File: config.mk
export PLATFORM = asap7
export DESIGN_NAME = bit_pop_counter
export DESIGN_NICKNAME = d
export VERILOG_FILES = /design/src/rtl/bit_pop_pkg.sv /design/src/rtl/popcount_chunk.sv /design/src/rtl/bit_pop_counter.sv
export SDC_FILE = /design/constraint.sdc
export NUM_CORES = 1
export LEC_CHECK = 0
export ABC_CLOCK_PERIOD_IN_PS = 360
export BUFFER_PORTS_ARGS = -buffer_cell BUFx2_ASAP7_75t_R
export CAP_MARGIN = 10
export CORE_ASPECT_RATIO = 1.4
export CORE_UTILIZATION = 45
export CORNER = BC
export DETAILED_ROUTE_END_ITERATION = 8
export PLACE_DENSITY = 0.77
export SLEW_MARGIN = 20
export SYNTH_ARGS = -nofsm -noshare
export SYNTH_HDL_FRONTEND = slang
export SYNTH_SLANG_ARGS = --single-unit
File: constraint.sdc
# times in ps, capacitances in fF
create_clock -name clk_i -period 360 [get_ports clk_i]
set_input_delay 72 -clock clk_i [delete_from_list [all_inputs] [get_ports clk_i]]
set_output_delay 72 -clock clk_i [all_outputs]
set_load 0.5 [all_outputs]
File: src/rtl/bit_pop_pkg.sv
// bit_pop_pkg: width helpers shared by the population counter and its chunk counters
package bit_pop_pkg;
    function automatic int cw_of(input int width);
        return $clog2(width) + 2;
    endfunction
    function automatic int cnt_w_of(input int chunk);
        return $clog2(chunk) + 1;
    endfunction
endpackage

File: src/rtl/popcount_chunk.sv
// popcount_chunk: combinational count of set bits in one CHUNK-bit slice
module popcount_chunk
    import bit_pop_pkg::*;
#(
    parameter int CHUNK = 4
) (
    input  logic [CHUNK-1:0]              bits_i,
    output logic [cnt_w_of(CHUNK)-1:0]    cnt_o
);
    localparam int KW = cnt_w_of(CHUNK);
    always_comb begin
        cnt_o = '0;
        for (int i = 0; i < CHUNK; i++) cnt_o = cnt_o + KW'(bits_i[i]);
    end
endmodule

File: src/rtl/bit_pop_counter.sv
// bit_pop_counter: two-stage pipelined population counter, one word per clock
module bit_pop_counter
    import bit_pop_pkg::*;
#(
    parameter int WIDTH = 32,
    parameter int CHUNK = 4
) (
    input  logic                       clk_i,
    input  logic                       arst_n_i,
    input  logic                       data_val_i,
    input  logic [WIDTH-1:0]           data_i,
    output logic                       data_val_o,
    output logic [cw_of(WIDTH)-1:0]    data_o
);
    localparam int CW = cw_of(WIDTH);
    localparam int KW = cnt_w_of(CHUNK);
    localparam int N  = (WIDTH + CHUNK - 1) / CHUNK;
    logic [N*CHUNK-1:0] pad;
    logic [KW-1:0]      raw [N];
    logic [KW-1:0]      cnt_d [N];
    logic [KW-1:0]      cnt_q [N];
    logic               val_q;
    logic [CW-1:0]      sum_d;
    logic [CW-1:0]      data_q;
    logic               data_val_q;
    // last chunk is zero-padded on the MSB side
    assign pad = (N*CHUNK)'(data_i);
    for (genvar g = 0; g < N; g++) begin : g_chunk
        popcount_chunk #(.CHUNK(CHUNK)) u_chunk (
            .bits_i (pad[g*CHUNK +: CHUNK]),
            .cnt_o  (raw[g])
        );
        assign cnt_d[g] = data_val_i ? raw[g] : '0;
    end
    always_comb begin
        sum_d = '0;
        for (int i = 0; i < N; i++) sum_d = sum_d + CW'(cnt_q[i]);
    end
    always_ff @(posedge clk_i or negedge arst_n_i) begin
        if (!arst_n_i) begin
            cnt_q      <= '{default: '0};
            val_q      <= 1'b0;
            data_q     <= '0;
            data_val_q <= 1'b0;
        end else begin
            cnt_q      <= cnt_d;
            val_q      <= data_val_i;
            data_q     <= sum_d;
            data_val_q <= val_q;
        end
    end
    assign data_o     = data_q;
    assign data_val_o = data_val_q;
endmodule

File: asap7_excerpts/config.mk
# Some lines of asap7/config.mk
# The design's config.mk overrides what is set with ?=.
export DONT_USE_CELLS          = *x1p*_ASAP7* *xp*_ASAP7*
export DONT_USE_CELLS          += SDF* ICG*
export PLACE_DENSITY ?= 0.60
export MIN_ROUTING_LAYER       ?= M2
export MIN_CLK_ROUTING_LAYER   ?= M4
export MAX_ROUTING_LAYER       ?= M7
File: asap7_excerpts/tech.lef
# Some lines of asap7/lef/asap7_tech_1x_201209.lef
LAYER M2
  TYPE ROUTING ;
  DIRECTION HORIZONTAL ;
  WIDTH 0.018 ;
  PITCH 0.045 0.036 ;
END M2
LAYER M3
  TYPE ROUTING ;
  DIRECTION VERTICAL ;
  PITCH 0.036 ;
  WIDTH 0.018 ;
END M3
LAYER M4
  TYPE ROUTING ;
  DIRECTION HORIZONTAL ;
  PITCH 0.048 ;
  WIDTH 0.024 ;
END M4
LAYER M5
  TYPE ROUTING ;
  DIRECTION VERTICAL ;
  PITCH 0.048 ;
  WIDTH 0.024 ;
END M5
LAYER M6
  TYPE ROUTING ;
  DIRECTION HORIZONTAL ;
  PITCH 0.064 ;
  WIDTH 0.032 ;
END M6
LAYER M7
  TYPE ROUTING ;
  DIRECTION VERTICAL ;
  PITCH 0.064 ;
  WIDTH 0.032 ;
  TYPE ROUTING ;
  DIRECTION VERTICAL ;
END M7
# Some lines of asap7/lef/asap7sc7p5t_28_R_1x_220121a.lef
SITE asap7sc7p5t
  CLASS CORE ;
  SIZE 0.054 BY 0.270 ;
END asap7sc7p5t
File: asap7_excerpts/setRC.tcl
# Some lines of asap7/setRC.tcl
# Resistance in kohm and capacitance in fF, per um of wire. Final timing uses extracted values instead.
set_layer_rc -layer M2 -resistance 4.62311E-02 -capacitance 1.84542E-01
set_layer_rc -layer M3 -resistance 3.63251E-02 -capacitance 1.53955E-01
set_layer_rc -layer M4 -resistance 2.03083E-02 -capacitance 1.89434E-01
set_layer_rc -layer M5 -resistance 1.93005E-02 -capacitance 1.71593E-01
set_layer_rc -layer M6 -resistance 1.18619E-02 -capacitance 1.76146E-01
set_layer_rc -layer M7 -resistance 1.25311E-02 -capacitance 1.47030E-01
set_wire_rc -signal -resistance 3.23151E-02 -capacitance 1.73323E-01
set_wire_rc -clock -resistance 5.13971E-02 -capacitance 1.44549E-01
File: asap7_excerpts/cells.lib
/* An excerpt, not the whole library; the values are those that the flow read. It holds, for a
   selection of cell families, the type with the most instances after synthesis of the first run.
   Some cells of the worst setup path after layout of the first run are included. Delay tables are
   given for some arcs of that path. Of an arc's conditions, only those that set its delay on the
   path are kept. All files have the units and conditions of the first. Everything else is left out.
   */
/* asap7/lib/NLDM/asap7sc7p5t_INVBUF_RVT_FF_nldm_220122.lib.gz */
library (asap7sc7p5t_INVBUF_RVT_FF_nldm_211120) {
  delay_model : table_lookup;
  capacitive_load_unit (1,ff);
  leakage_power_unit : "1pW";
  time_unit : "1ps";
  voltage_unit : "1V";
  nom_temperature : 0;
  nom_voltage : 0.77;
  operating_conditions (PVT_0P77V_0C) {
    process : 1;
    temperature : 0;
    voltage : 0.77;
  }
  lu_table_template (delay_template_7x7_x1) {
    variable_1 : input_net_transition;
    variable_2 : total_output_net_capacitance;
  }
  cell (INVx1_ASAP7_75t_R) {
    area : 0.04374;
    leakage_power () {
      value : 32.6162;
    }
    pin (Y) {
      direction : output;
      function : "!A";
      timing () {
        related_pin : "A";
        timing_sense : negative_unate;
        timing_type : combinational;
        cell_fall (delay_template_7x7_x1) {
          index_1 ("5, 10, 20, 40, 80, 160, 320");
          index_2 ("0.72, 1.44, 2.88, 5.76, 11.52, 23.04, 46.08");
          values ( \
            "4.69356, 6.37879, 9.72935, 16.3992, 29.7051, 56.2699, 109.458", \
            "5.91043, 7.93671, 11.3697, 17.9746, 31.2557, 57.8164, 110.967", \
            "7.4414, 10.1602, 14.3589, 21.2492, 34.4354, 61.0358, 114.182", \
            "9.35102, 13.0167, 18.6943, 27.2499, 40.9069, 67.4718, 120.526", \
            "11.6061, 16.525, 24.021, 35.6269, 53.035, 80.1167, 133.667", \
            "14.0438, 20.6049, 30.6629, 45.8437, 69.4384, 104.651, 159.314", \
            "15.9662, 24.7547, 38.2493, 58.9832, 90.5531, 137.12, 207.424" \
          );
        }
      }
    }
    pin (A) {
      direction : input;
      capacitance : 0.683716;
      rise_capacitance : 0.683678;
      fall_capacitance : 0.683716;
    }
  }
}
/* asap7/lib/NLDM/asap7sc7p5t_SIMPLE_RVT_FF_nldm_211120.lib.gz */
library (asap7sc7p5t_SIMPLE_RVT_FF_nldm_250407) {
  lu_table_template (delay_template_7x7) {
    variable_1 : input_net_transition;
    variable_2 : total_output_net_capacitance;
  }
  cell (FAx1_ASAP7_75t_R) {
    area : 0.20412;
    cell_leakage_power : 145.43;
    leakage_power () {
      value : 145.43;
    }
    pin (CON) {
      direction : output;
      function : "(!A * !B) + (!A * !CI) + (!B * !CI)";
      timing () {
        related_pin : "B";
        timing_sense : negative_unate;
        timing_type : combinational;
        when : "(!A * CI)";
        cell_rise (delay_template_7x7) {
          index_1 ("5, 10, 20, 40, 80, 160, 320");
          index_2 ("0.72, 1.44, 2.88, 5.76, 11.52, 23.04, 46.08");
          values ( \
            "14.9759, 18.8182, 26.2972, 41.0202, 70.279, 128.663, 245.347", \
            "16.3148, 20.2073, 27.7432, 42.5337, 71.8352, 130.242, 246.927", \
            "19.2649, 23.1567, 30.7468, 45.6211, 74.9843, 133.427, 250.156", \
            "24.4961, 29.095, 36.9912, 51.918, 81.3386, 139.82, 256.619", \
            "31.6941, 37.6216, 47.7828, 64.6741, 94.174, 152.795, 269.568", \
            "41.9526, 49.5705, 62.6041, 84.5851, 119.745, 178.89, 295.66", \
            "57.4258, 66.7997, 83.5005, 111.883, 157.553, 229.452, 348.176" \
          );
        }
      }
    }
    pin (SN) {
      direction : output;
      function : "(A * B * !CI) + (A * !B * CI) + (!A * B * CI) + (!A * !B * !CI)";
    }
    pin (A) {
      direction : input;
      capacitance : 2.04328;
      rise_capacitance : 2.04328;
      fall_capacitance : 2.0414;
    }
    pin (B) {
      direction : input;
      capacitance : 2.24198;
      rise_capacitance : 2.23871;
      fall_capacitance : 2.24198;
    }
    pin (CI) {
      direction : input;
      capacitance : 1.65129;
      rise_capacitance : 1.64904;
      fall_capacitance : 1.65129;
    }
  }
  cell (OR4x1_ASAP7_75t_R) {
    area : 0.10206;
    pin (Y) {
      direction : output;
      function : "(A) + (B) + (C) + (D)";
      timing () {
        related_pin : "D";
        timing_sense : positive_unate;
        timing_type : combinational;
        cell_fall (delay_template_7x7) {
          index_1 ("5, 10, 20, 40, 80, 160, 320");
          index_2 ("0.72, 1.44, 2.88, 5.76, 11.52, 23.04, 46.08");
          values ( \
            "25.4774, 28.3551, 33.0621, 40.9857, 55.1036, 82.0395, 135.341", \
            "26.2724, 29.148, 33.85, 41.7729, 55.8902, 82.8226, 136.125", \
            "27.7786, 30.6621, 35.3639, 43.2724, 57.4055, 84.3501, 137.654", \
            "30.1552, 33.0999, 37.8695, 45.8455, 59.9948, 86.9274, 140.229", \
            "33.5614, 36.5843, 41.473, 49.6212, 63.9987, 91.0379, 144.367", \
            "39.403, 42.5948, 47.7187, 56.1561, 70.6351, 97.8213, 151.307", \
            "50.4451, 53.9127, 59.4377, 68.282, 83.3181, 110.779, 164.325" \
          );
        }
      }
    }
    pin (A) {
      direction : input;
      capacitance : 0.65693;
      rise_capacitance : 0.65693;
      fall_capacitance : 0.65538;
    }
    pin (B) {
      direction : input;
      capacitance : 0.613645;
      rise_capacitance : 0.602144;
      fall_capacitance : 0.613645;
    }
    pin (C) {
      direction : input;
      capacitance : 0.612334;
      rise_capacitance : 0.599666;
      fall_capacitance : 0.612334;
    }
    pin (D) {
      direction : input;
      capacitance : 0.630443;
      rise_capacitance : 0.61667;
      fall_capacitance : 0.630443;
    }
  }
}
/* asap7/lib/NLDM/asap7sc7p5t_SEQ_RVT_FF_nldm_220123.lib */
library (asap7sc7p5t_SEQ_RVT_FF_nldm_220123) {
  cell (DFFASRHQNx1_ASAP7_75t_R) {
    area : 0.37908;
    leakage_power () {
      value : 190.671;
    }
    pin (QN) {
      direction : output;
      function : "IQN";
    }
    pin (CLK) {
      direction : input;
      capacitance : 0.503152;
      rise_capacitance : 0.503152;
      fall_capacitance : 0.502958;
    }
    pin (D) {
      direction : input;
      capacitance : 0.623429;
      rise_capacitance : 0.623429;
      fall_capacitance : 0.620511;
    }
    pin (RESETN) {
      direction : input;
      capacitance : 0.802909;
      rise_capacitance : 0.802909;
      fall_capacitance : 0.800303;
    }
    pin (SETN) {
      direction : input;
      capacitance : 1.16446;
      rise_capacitance : 1.16211;
      fall_capacitance : 1.16446;
    }
    ff (IQN,IQNN) {
      clear : "!SETN";
      clocked_on : "CLK";
      next_state : "!D";
      preset : "!RESETN";
    }
  }
}
## Word level (Yosys, flattened, before mapping)

Index checks and enable logic that the tools add are counted.

| word-level totals | value |
|---|---|
| register bits | 33 |
| latch bits | 0 |
| bits in writable memories | 0 |
| ROM bits | 0 |
| input bits | 35 |
| output and inout port bits | 8 |
| word-level logic and storage cells | 50 |
| memories | 0 |

| cells by class | value |
|---|---|
| $add $sub $neg | 31 |
| multiply operators | 0 |
| divide/modulo/power cells | 0 |
| $lt $le $gt $ge | 0 |
| equal/unequal tests | 0 |
| shift operators | 0 |
| mux-type cells | 8 |
| bitwise operators | 0 |
| reductions and logical operators | 0 |

Operators by type and width:

| kind | number |
|---|---|
| $add 3x1->3 | 16 |
| $mux 3 | 8 |
| $add 7x3->7 | 3 |
| $add 1x1->2 | 8 |
| $add 6x3->7 | 1 |
| $add 5x3->6 | 1 |
| $add 4x3->5 | 1 |
| $add 3x3->4 | 1 |

## Logic depth before layout (Yosys ltp)

Gate-level depths: netlist of the first run.

| depth | value |
|---|---|
| word-level depth | 7 |
| gate-level depth with buffers | 12 |
| depth with buffers taken out | 12 |

## By module

From an unflattened synthesis of the first run, not the netlist that was laid out.

| unflattened totals | value |
|---|---|
| cells, all modules | 184 |
| area total of the unflattened synthesis | 27.906 um2 |

Modules (own cells, without submodules):

| module | times used | cells an instance | area an instance (um2) | seq. area each (um2) |
|---|---|---|---|---|
| bit_pop_counter | 1 | 120 | 20.908 | 12.131 |
| popcount_chunk | 8 | 8 | 0.875 | 0.000 |

## Least setup slack after synthesis of the first run

Ideal clock, no wire load.

| timing | value |
|---|---|
| path type | register to register |
| start point | register cnt_q[5] (netlist name) |
| end point | register data_q[4], in the netlist data_o[4] |
| setup time | 14.9 ps |
| data arrival time | 378.8 ps |
| required time | 345.1 ps |
| slack | -33.8 ps |
| stages on the path, launching flop included | 13 |
| path buffers | 0 |
| clock period less this slack | 393.8 ps |
| cells stage by stage | DFFASRHQNx1 FAx1 INVx1 FAx1 INVx1 FAx1 FAx1 OR3x4 NAND2x1 FAx1 INVx1 FAx1 INVx1 |

| on the way | value |
|---|---|
| word-level cells in the longest chain between the ends | 2 |

RTL lines:

| item | line | RTL |
|---|---|---|
| start: declaration | bit_pop_counter.sv:21 | `logic [KW-1:0] cnt_q [N];` |
| start signal: assignment | bit_pop_counter.sv:46 | `cnt_q <= cnt_d;` |
| $add 7x3->7 (2 in a row) | bit_pop_counter.sv:37 | `for (int i = 0; i < N; i++) sum_d = sum_d + CW'(cnt_q[i]);` |
| named net sum_d[4] | bit_pop_counter.sv:23 | `logic [CW-1:0] sum_d;` |
| end signal: assignment | bit_pop_counter.sv:48 | `data_q <= sum_d;` |
| end: declaration | bit_pop_counter.sv:24 | `logic [CW-1:0] data_q;` |

The timed path passes the listed nets, and every way through them passes these cells.

## Worst setup path in the final report of the first run

| timing | value |
|---|---|
| start point | register cnt_q[11] (netlist name) |
| end point | register data_q[4], in the netlist data_o[4] |

| on the way | value |
|---|---|
| word-level cells in the longest chain between the ends | 4 |

RTL lines:

| item | line |
|---|---|
| $add 6x3->7 | bit_pop_counter.sv:37 |
| $add 7x3->7 (3 in a row) | bit_pop_counter.sv:37 |
| named net sum_d[4] | bit_pop_counter.sv:23 |

The timed path passes the listed nets, and every way through them passes these cells.

## Use of the excerpt's cells after synthesis of the first run

Instances and area:

| cell type | number | area (um2) |
|---|---|---|
| INVx1 | 51 | 2.231 |
| DFFASRHQNx1 | 32 | 12.131 |
| FAx1 | 25 | 5.103 |
| OR4x1 | 1 | 0.102 |
| types not in the excerpt (13) | 66 | 7.538 |
| all cells | 175 | 27.104 |

## Cell delays on the worst setup path of the routed design of the first run

With extracted wires. A load is pins plus wire; the timer also models wire resistance, so a delay can differ from the table's value at that load.

| launch | value |
|---|---|
| path type | register to register |
| launch clock arrival | 35.0 ps |

Arcs:

| cell type | arc | transitions | wire delay to the input (ps) | input slew (ps) | load capacitance (fF) | arc delay (ps) |
|---|---|---|---|---|---|---|
| DFFASRHQNx1 | CLK to QN | rise to rise | 0.0 | 18.6 | 2.33 | 47.8 |
| FAx1 | B to CON | rise to fall | 0.2 | 24.3 | 1.84 | 22.3 |
| FAx1 | CON to SN | fall to rise | 0.0 | 28.8 | 0.72 | 14.5 |
| INVx1 | A to Y | rise to fall | 0.1 | 26.7 | 2.27 | 13.8 |
| FAx1 | B to CON | fall to rise | 0.1 | 17.6 | 2.53 | 28.1 |
| FAx1 | CON to SN | rise to fall | 0.0 | 45.4 | 0.80 | 14.7 |
| INVx1 | A to Y | fall to rise | 0.1 | 25.6 | 2.19 | 15.1 |
| FAx1 | A to SN | rise to fall | 0.2 | 19.6 | 2.29 | 49.9 |
| FAx1 | A to SN | fall to fall | 0.2 | 49.0 | 0.76 | 36.3 |
| BUFx3 | A to Y | fall to fall | 0.1 | 26.5 | 2.19 | 19.2 |
| OR4x1 | D to Y | fall to fall | 0.1 | 7.8 | 2.66 | 32.7 |
| NAND2x2 | A to Y | fall to rise | 0.2 | 20.2 | 1.74 | 12.7 |
| FAx1 | CI to CON | rise to fall | 0.1 | 13.3 | 0.73 | 13.4 |
| INVx1 | A to Y | fall to rise | 0.0 | 19.4 | 2.15 | 13.5 |
| FAx1 | A to SN | rise to fall | 0.2 | 17.7 | 0.78 | 30.7 |
| INVx1 | A to Y | fall to rise | 0.1 | 21.0 | 0.66 | 8.6 |

| end of the path | value |
|---|---|
| data arrival time | 409.8 ps |
| required time | 383.1 ps |
| slack | -26.7 ps |

==> results.cfg, run 1 <==
[outcome]
status = complete, but fails checks
violations = setup timing

[clock_tree]
post_cts_resized = 0
post-cts-setup-buffer-count = 0
cts_made_buffers = 5
htreeDepth = 2
clock-sinks = 32
clk_pin_slew_ps = 20
cts_tree = done
clockRootBuffer = BUFx2
clock_latency_ps = 36
cts_buffer_depth = 2

[synthesis]
yosysTopAreaCell = DFFASRHQNx1
synth_cell_types = 17
netlist_area_um2 = 27.1
synthTopCellsByArea = DFFASRHQNx1, FAx1, XNOR2x2
synth_warnings = 1
synth.top_cell.area_share = 0.448
syn_area_per_cell_um2 = 0.155
ys_seq_area_frac = 0.448
synth_cells = 175
ys_seq_elements = 32

[die]
start_util = 0.469
die_h_um = 11.2
std_cell_rows = 33
dieArea_um2 = 95.7
core_um2 = 57.7
fp.dieW_um = 8.56
num_io_pins = 43

[route]
wl_m2_um = 89
drcViolationCount = 0
antenna_left = 0
routed-via-count = 1482
drtPass1Iterations = 2
wl_m3_um = 194
drt_iter0_drc = 34
m4WireLength_um = 25
wl_per_cell_um = 1.05
vias_per_cell = 4.62
wl_um = 338

[finish]
drive_above_1_share = 0.365
syn2layout_area_growth_pct = 26.0
antenna_cells = 0
postLayoutCellArea_um2 = 34.2
layout_common_cells = INVx1, BUFx2, DFFASRHQNx1, TIEHIx1, FAx1
fill_cells = 301
nets = 314
final_common_cell = INVx1

[global_route]
grt_start_max_net_pins = 33
grt_pass1_vias = 1628
track_usage = 0.0507
grt_remaining_overflow = 0
grt_pass1_wl_um = 629

[job]
maxCapViolations = 0

[power]
powerDensity_nw_per_um2 = 13500
power.share.clock = 0.172
ir_worst_vdd_mv = 3.51
p_seq_frac = 0.293
combPwrFrac = 0.535
switching_share = 0.356
power.switching_uw = 164
p_int_uw = 296
power.total_uw = 460
leakagePower_uw = 0.0169

[timing]
min_period_over_period = 1.07
maxSlewViolCount = 0
setup_slack_ps = -26.7
skew_ps = 2.70
hold_violations = 0
rsz0062_at_grt = yes
holdWs_ps = 31.0
tns_ps = -36.9
setup_viol = 2
tightest_slew_ps = 102
period_minus_slack_ps = 387
max_freq_mhz = 2590
relSlewSlack = 0.680

[setup_path]
crit_fanout = 3
start_kind = register
worstPathArrival_ps = 410
critPathCaptureType = register
critPathKind = reg2reg
cp.required_ps = 383
r2r_slack_ps = -27

[placement]
dp_hpwl_um = 310
portBuffers = 41
dp_slack_ps = -24.3
gp_congestion = 0.526
postPlaceCellArea_um2 = 33.5

[min_path]
hp-class = reg2reg
-- Yosys cell counts, drive strengths merged --
cell type / count
OR4: 1
NOR3: 1
FA: 25
DFFASRHQN: 32
OA211: 1
XOR2: 2
INV: 51
TIEHI: 1
AND5: 8
AND2: 17
OR2: 1
NAND2: 10
BUF: 3
XNOR2: 18
OR3: 1
TIELO: 1
OAI21: 2
-- power groups by stage --
stage	logic [uW]	registers (uW)	clock network (uW)
after floorplan	185	137	0
after global placement	246	138	0
after detailed placement	248	138	0
after CTS	248	135	80.8
after global routing	259	135	84.0
final	246	135	79.3
-- kinds of logic (layout without fill, tap and decap cells) --
group	Yosys count	after routing	synth area share
buffers and inverters	54	103	0.0904
and+or+nand+nor	39	39	0.139
DFF	32	32	0.448
adders and majority gates	25	25	0.188
xor gates and xnor gates	20	20	0.118
AOI/OAI and AO/OA	3	3	0.0129
other	2	33	0.00323
-- final cells by class --
type,count,area (um2),area share
inverter,51,2.23,0.0653
timing repair buffer,44,3.25,0.0952
tap,66,1.92,0.0563
sequential,32,12.1,0.355
tie,33,1.44,0.0423
clock buffer,8,0.685,0.0201
multi-input combinational,87,12.5,0.366
-- final timing paths --
path / depth (start not counted) / endpoint / startpoint
max: 13 / data_o[4] / cnt_q[11]
max in group asynchronous: 1 / cnt_q[2] / arst_n_i
min: 1 / data_val_o / val_q
min in group asynchronous: 1 / data_o[0] / arst_n_i
max reg2reg: 13 / data_o[4] / cnt_q[11]
min reg2reg: 1 / data_val_o / val_q
-- worst max-delay path, stage by stage (launching register included) --
cell and delay (ps):
DFFASRHQNx1 48, FAx1 37, INVx1 14, FAx1 43, INVx1 15, FAx1 50, FAx1 36, BUFx3 19
OR4x1 33, NAND2x2 13, FAx1 13, INVx1 14, FAx1 31, INVx1 9
-- sequential cells by signal, summed over array words and instances, names as in the netlist --
name        flops
cnt_q          24
data_o          6
data_val_o      1
val_q           1
-- metrics by stage --
stage,util,instances
floorplan,-,206
global placement,0.580,313
detailed placement,0.580,313
CTS,0.592,321
global route,0.592,321
finish,0.592,321
-- timing repair --
item                       CTS  global route
pin swaps                    2             2
hold buffers                 0             0
setup endpoints to repair    2             3
-- layer usage --
metal	GRT usage	share of wire
M7	0	0
M6	0	0
M5	0.0328	0.086
M4	0.0197	0.074
M3	0.117	0.57
M2	0.0790	0.26
Power figures use the tool's default switching activity.
==> run 2, diff against run 1 <==
- ABC_CLOCK_PERIOD_IN_PS: 360 -> 320
- CORE_UTILIZATION: 45 -> 50
- PLACE_DENSITY: 0.77 -> 0.84
- clock period: 360 -> 320 ps (I/O delays scaled with it)
==> run 2 against run 1 <==
Against the previous run:
- the run still ends with setup timing unresolved
- clock-buffer cell count did not move
- utilization is 7.9 points higher
- register-to-register slack lost 29 ps
- final area increased by 1.1%
- non-clock buffer count up 2
- first-iteration DRC count rose by 29%
- global-route usage increased by 0.44 points
- total power is 22% higher
- largest cell class unchanged
- largest power group unchanged
==> results.cfg, run 2 (synthesis gave the netlist of run 1 again) <==
[outcome]
status = complete, but fails checks
violations = setup timing

[clock_tree]
cts_made_buffers = 5
htreeDepth = 2
clockRootBuffer = BUFx2
clk_pin_slew_ps = 21
clock-sinks = 32
clock_latency_ps = 37
cts_tree = done
cts_buffer_depth = 2
post-cts-setup-buffer-count = 0

[route]
wl_per_cell_um = 1.01
m4WireLength_um = 28
wl_um = 323
drcViolationCount = 0
antenna_left = 0
wl_m2_um = 84
wl_m3_um = 183
drtPass1Iterations = 2
drt_iter0_drc = 44
routed-via-count = 1511
vias_per_cell = 4.74

[finish]
layout_common_cells = INVx1, BUFx2, DFFASRHQNx1, TIEHIx1, FAx1
multiInputGateArea_um2 = 12.5
fin_util = 0.670
register_area_um2 = 12.1
top_register = cnt_q
final_common_cell = INVx1
drive_above_1_share = 0.370
syn2layout_area_growth_pct = 27.4
largest_reg_flops = 24
nets = 316
antenna_cells = 0
fill_cells = 258

[setup_path]
critPathCaptureType = register
start_kind = register
worstPathArrival_ps = 399
crit-reg2reg-launch = cnt_q[2]
critPathKind = reg2reg
worstReg2RegEnd = data_o[4]
crit_fanout = 3
reg2reg_depth = 13
cp.required_ps = 344
r2r_slack_ps = -56

[die]
num_io_pins = 43
start_util = 0.526
std_cell_rows = 31
die_h_um = 10.7
dieArea_um2 = 88.1
fp.dieW_um = 8.22
core_um2 = 51.5

[global_route]
track_usage = 0.0551
grt_start_max_net_pins = 33
grt_remaining_overflow = 0
grt_pass1_wl_um = 615
grt_pass1_vias = 1641

[timing]
setup_slack_ps = -55.6
rsz0062_at_grt = yes
hold_violations = 0
maxSlewViolCount = 0
tightest_slew_ps = 102
tns_ps = -125
period_minus_slack_ps = 376
max_freq_mhz = 2660
skew_ps = 2.73
min_period_over_period = 1.17
setup_viol = 3
relSlewSlack = 0.683

[job]
maxCapViolations = 0

[placement]
dp_slack_ps = -61.8
portBuffers = 41
gp_congestion = 0.504
dp_hpwl_um = 300

[min_path]
hp-class = reg2reg
min_path_cells = 1
min_to = data_val_o
min_from = val_q

[power]
powerDensity_nw_per_um2 = 16200
leakagePower_uw = 0.0175
ir_worst_vdd_mv = 3.95
## run 2: changes by cell type in the layout (fill, tap and decap cells not counted), sizes merged
cell / change
BUF: +2
## run 2: metal layers
layer	track usage	part of all wire	vias up
M3	0.121	0.57	70
M4	0.0251	0.087	25
M6	0	0	0
M7	0	0	-
M1	-	-	579
M2	0.0869	0.26	837
M5	0.0376	0.084	0
## run 2: final cells by class
| class | instances | share of cell area |
|---|---|---|
| repair buffers | 46 | 0.0992 |
| flip-flops and latches | 32 | 0.351 |
| inverters | 51 | 0.0646 |
| tie cells | 33 | 0.0418 |
| well taps | 62 | 0.0523 |
| multi-input cells | 87 | 0.362 |
| clock buffers | 8 | 0.0291 |
## run 2: worst max-delay path by stage
stage                         start         to  slack [ps]  depth (start not counted)
after CTS                  cnt_q[2]  data_o[4]         -58                         13
after global placement    cnt_q[11]  data_o[4]         -56                         13
final                      cnt_q[2]  data_o[4]         -56                         13
after global routing       cnt_q[2]  data_o[4]         -73                         13
after floorplan           cnt_q[11]  data_o[4]         -61                         12
after detailed placement  cnt_q[11]  data_o[4]         -62                         13
## run 2: through the flow
| stage | instance area, um2 | hold WS, ps | std cells | power [uW] |
|---|---|---|---|---|
| final | 34.5 | 31.2 | 319 | 560 |
| after global routing | 34.5 | 32.3 | 319 | 581 |
| after CTS | 34.5 | 31.3 | 319 | 564 |
| after detailed placement | 33.5 | 31.2 | 311 | 441 |
| after global placement | 33.5 | 31.2 | 311 | 438 |
| after floorplan | 28.5 | 30.8 | 206 | 363 |
## run 2: repair_timing
item                                    in CTS  in global routing
pin swaps                                    7                  1
gates cloned                                 0                  0
gates resized for setup                      0                  0
endpoints found under the setup margin       4                  4
hold buffers                                 0                  0
## run 2: worst max-delay path, stage by stage, from the launching register on
cell and delay (ps):
DFFASRHQNx1 48, FAx1 42, INVx1 15, FAx1 38, INVx1 13, FAx1 43
FAx1 35, BUFx3 19, OR3x4 35, NAND2x2 9, FAx1 13, INVx1 14
FAx1 30, INVx1 9
## run 2: report_power, final
| group | switching, uW | internal (uW) | total, uW | leakage, uW |
|---|---|---|---|---|
| clock network | 48.7 | 76.8 | 125 | 0.000826 |
| registers | 9.48 | 142 | 152 | 0.00348 |
| logic | 131 | 152 | 283 | 0.0131 |
| total | 189 | 371 | 560 | 0.0175 |
==> run 3, diff against run 2 <==
- ABC_CLOCK_PERIOD_IN_PS: 320 -> 370
- PLACE_DENSITY: 0.84 -> 0.81
- clock period: 320 -> 370 ps (I/O delays scaled with it)
==> run 3 against run 2 <==
Against the previous run:
- the flow still finishes with violations (setup timing)
- final area is 0.76% lower
- sequential power is 14% lower
- worst hold slack worse by 0.34 ps
- critical endpoint unchanged
==> results.cfg, run 3 (synthesis gave the netlist of run 1 again) <==
[outcome]
status = complete, but fails checks
violations = setup timing

[clock_tree]
clk_pin_slew_ps = 22
post-cts-setup-buffer-count = 0
clock_latency_ps = 38
clockRootBuffer = BUFx2
cts_buffer_depth = 2
clock-sinks = 32
htreeDepth = 2
cts_tree = done
cts_made_buffers = 5

[timing]
relSlewSlack = 0.683
period_minus_slack_ps = 378
max_freq_mhz = 2650
min_period_over_period = 1.02
rsz0062_at_grt = yes
setup_viol = 1
hold_violations = 0
setup_slack_ps = -8.02
maxSlewViolCount = 0
tightest_slew_ps = 101
skew_ps = 3.63

[power]
power.share.clock = 0.233
p_seq_frac = 0.278
leakagePower_uw = 0.0173
p_int_uw = 310
power.total_uw = 472
ir_worst_vdd_mv = 3.00
combPwrFrac = 0.490
switching_share = 0.343
power.switching_uw = 162
powerDensity_nw_per_um2 = 13800

[global_route]
grt_pass1_vias = 1710
grt_remaining_overflow = 0
grt_start_max_net_pins = 33
grt_pass1_wl_um = 653
track_usage = 0.0585

[setup_path]
critPathCaptureType = register
start_kind = register
r2r_slack_ps = -8
crit_fanout = 3
critPathMostFrequentCell = FAx1
cp_cell_sequence = FAx1, INVx1, FAx1, INVx1, FAx1, FAx1, BUFx3, OR4x1, NAND2x2, FAx1, INVx1, FAx1, INVx1
cp_slowest_stage_delay_ps = 49
crit_family = adder cells
worst_path_max_delay_cell = DFFASRHQNx1
reg2reg_depth = 13
worstReg2RegEnd = data_o[4]
cp.buffers_inverters = 5
worstPathArrival_ps = 402
critPathKind = reg2reg
cp.required_ps = 394
crit-reg2reg-launch = cnt_q[11]

[finish]
top_register = cnt_q
syn2layout_area_growth_pct = 26.5
antenna_cells = 0
largest_reg_flops = 24
layout_common_cells = INVx1, BUFx2, DFFASRHQNx1, TIEHIx1, FAx1
nets = 313
drive_above_1_share = 0.362
final_common_cell = INVx1
fill_cells = 283

[min_path]
min_from = val_q
min_to = data_val_o
min_path_cells = 1
hp-class = reg2reg

[die]
core_um2 = 51.5
die_h_um = 10.7
start_util = 0.526
dieArea_um2 = 88.1
num_io_pins = 43
std_cell_rows = 31
fp.dieW_um = 8.22

[job]
maxCapViolations = 0

[placement]
portBuffers = 41
dp_hpwl_um = 316
dp_slack_ps = -15.5
gp_congestion = 0.522

[route]
drtPass1Iterations = 2
wl_per_cell_um = 1.09
wl_m2_um = 90
wl_um = 343
wl_m3_um = 202
antenna_left = 0
routed-via-count = 1503
drcViolationCount = 0
maxUsedRoutingLayer = M5
drt_iter0_drc = 37
vias_per_cell = 4.76
m4WireLength_um = 28
-- run 3: changes by cell type in the layout (fill, tap and decap cells not counted), sizes merged --
cell,delta
BUF,-3
-- run 3: stage by stage --
step	utilization	instances	setup TNS, ps	hold WS, ps	area, um2
finish	0.665	316	-8.02	30.9	34.3
global route	0.665	316	-28.2	33.9	34.3
CTS	0.665	316	-11.6	31.5	34.3
detailed placement	0.646	308	-15.5	31.2	33.3
global placement	0.646	308	-5.89	31.0	33.3
floorplan	-	206	-10.8	30.8	28.5
-- run 3: how the worst max path moves through the flow --
stage	startpoint	slack, ps	endpoint	cells past startpoint
floorplan	cnt_q[11]	-11	data_o[4]	12
global placement	cnt_q[11]	-6	data_o[4]	13
detailed placement	cnt_q[11]	-16	data_o[4]	13
CTS	cnt_q[11]	-12	data_o[4]	13
global route	cnt_q[11]	-23	data_o[4]	13
finish	cnt_q[11]	-8	data_o[4]	13
-- run 3: area by class of cell --
type	count	area, um2	share of cell area
Timing Repair Buffer	43	3.16	0.0923
Sequential cell	32	12.1	0.354
Tie cell	33	1.44	0.0421
Multi-Input combinational cell	87	12.5	0.365
Inverter	51	2.23	0.0651
Clock buffer	8	1.01	0.0293
Tap cell	62	1.81	0.0527
-- run 3: routing by layer --
metal | vias to the layer above | global-route usage
M2 | 846 | 0.0827
M4 | 21 | 0.0303
M7 | - | 0
M6 | 0 | 0
M5 | 0 | 0.0287
M3 | 63 | 0.142
M1 | 573 | -
-- run 3: what timing repair did --
item / in CTS / in global routing
pin swaps: 2 / 0
hold buffers: 0 / 0
endpoints found under the setup margin: 2 / 2
gates resized for setup: 0 / 0
-- run 3: power by group through the flow --
| stage | clock, uW | combinational [uW] | sequential, uW |
|---|---|---|---|
| final | 110 | 231 | 131 |
| after global routing | 115 | 243 | 132 |
| after CTS | 111 | 233 | 131 |
| after detailed placement | 0 | 233 | 134 |
| after global placement | 0 | 230 | 134 |
| after floorplan | 0 | 180 | 134 |
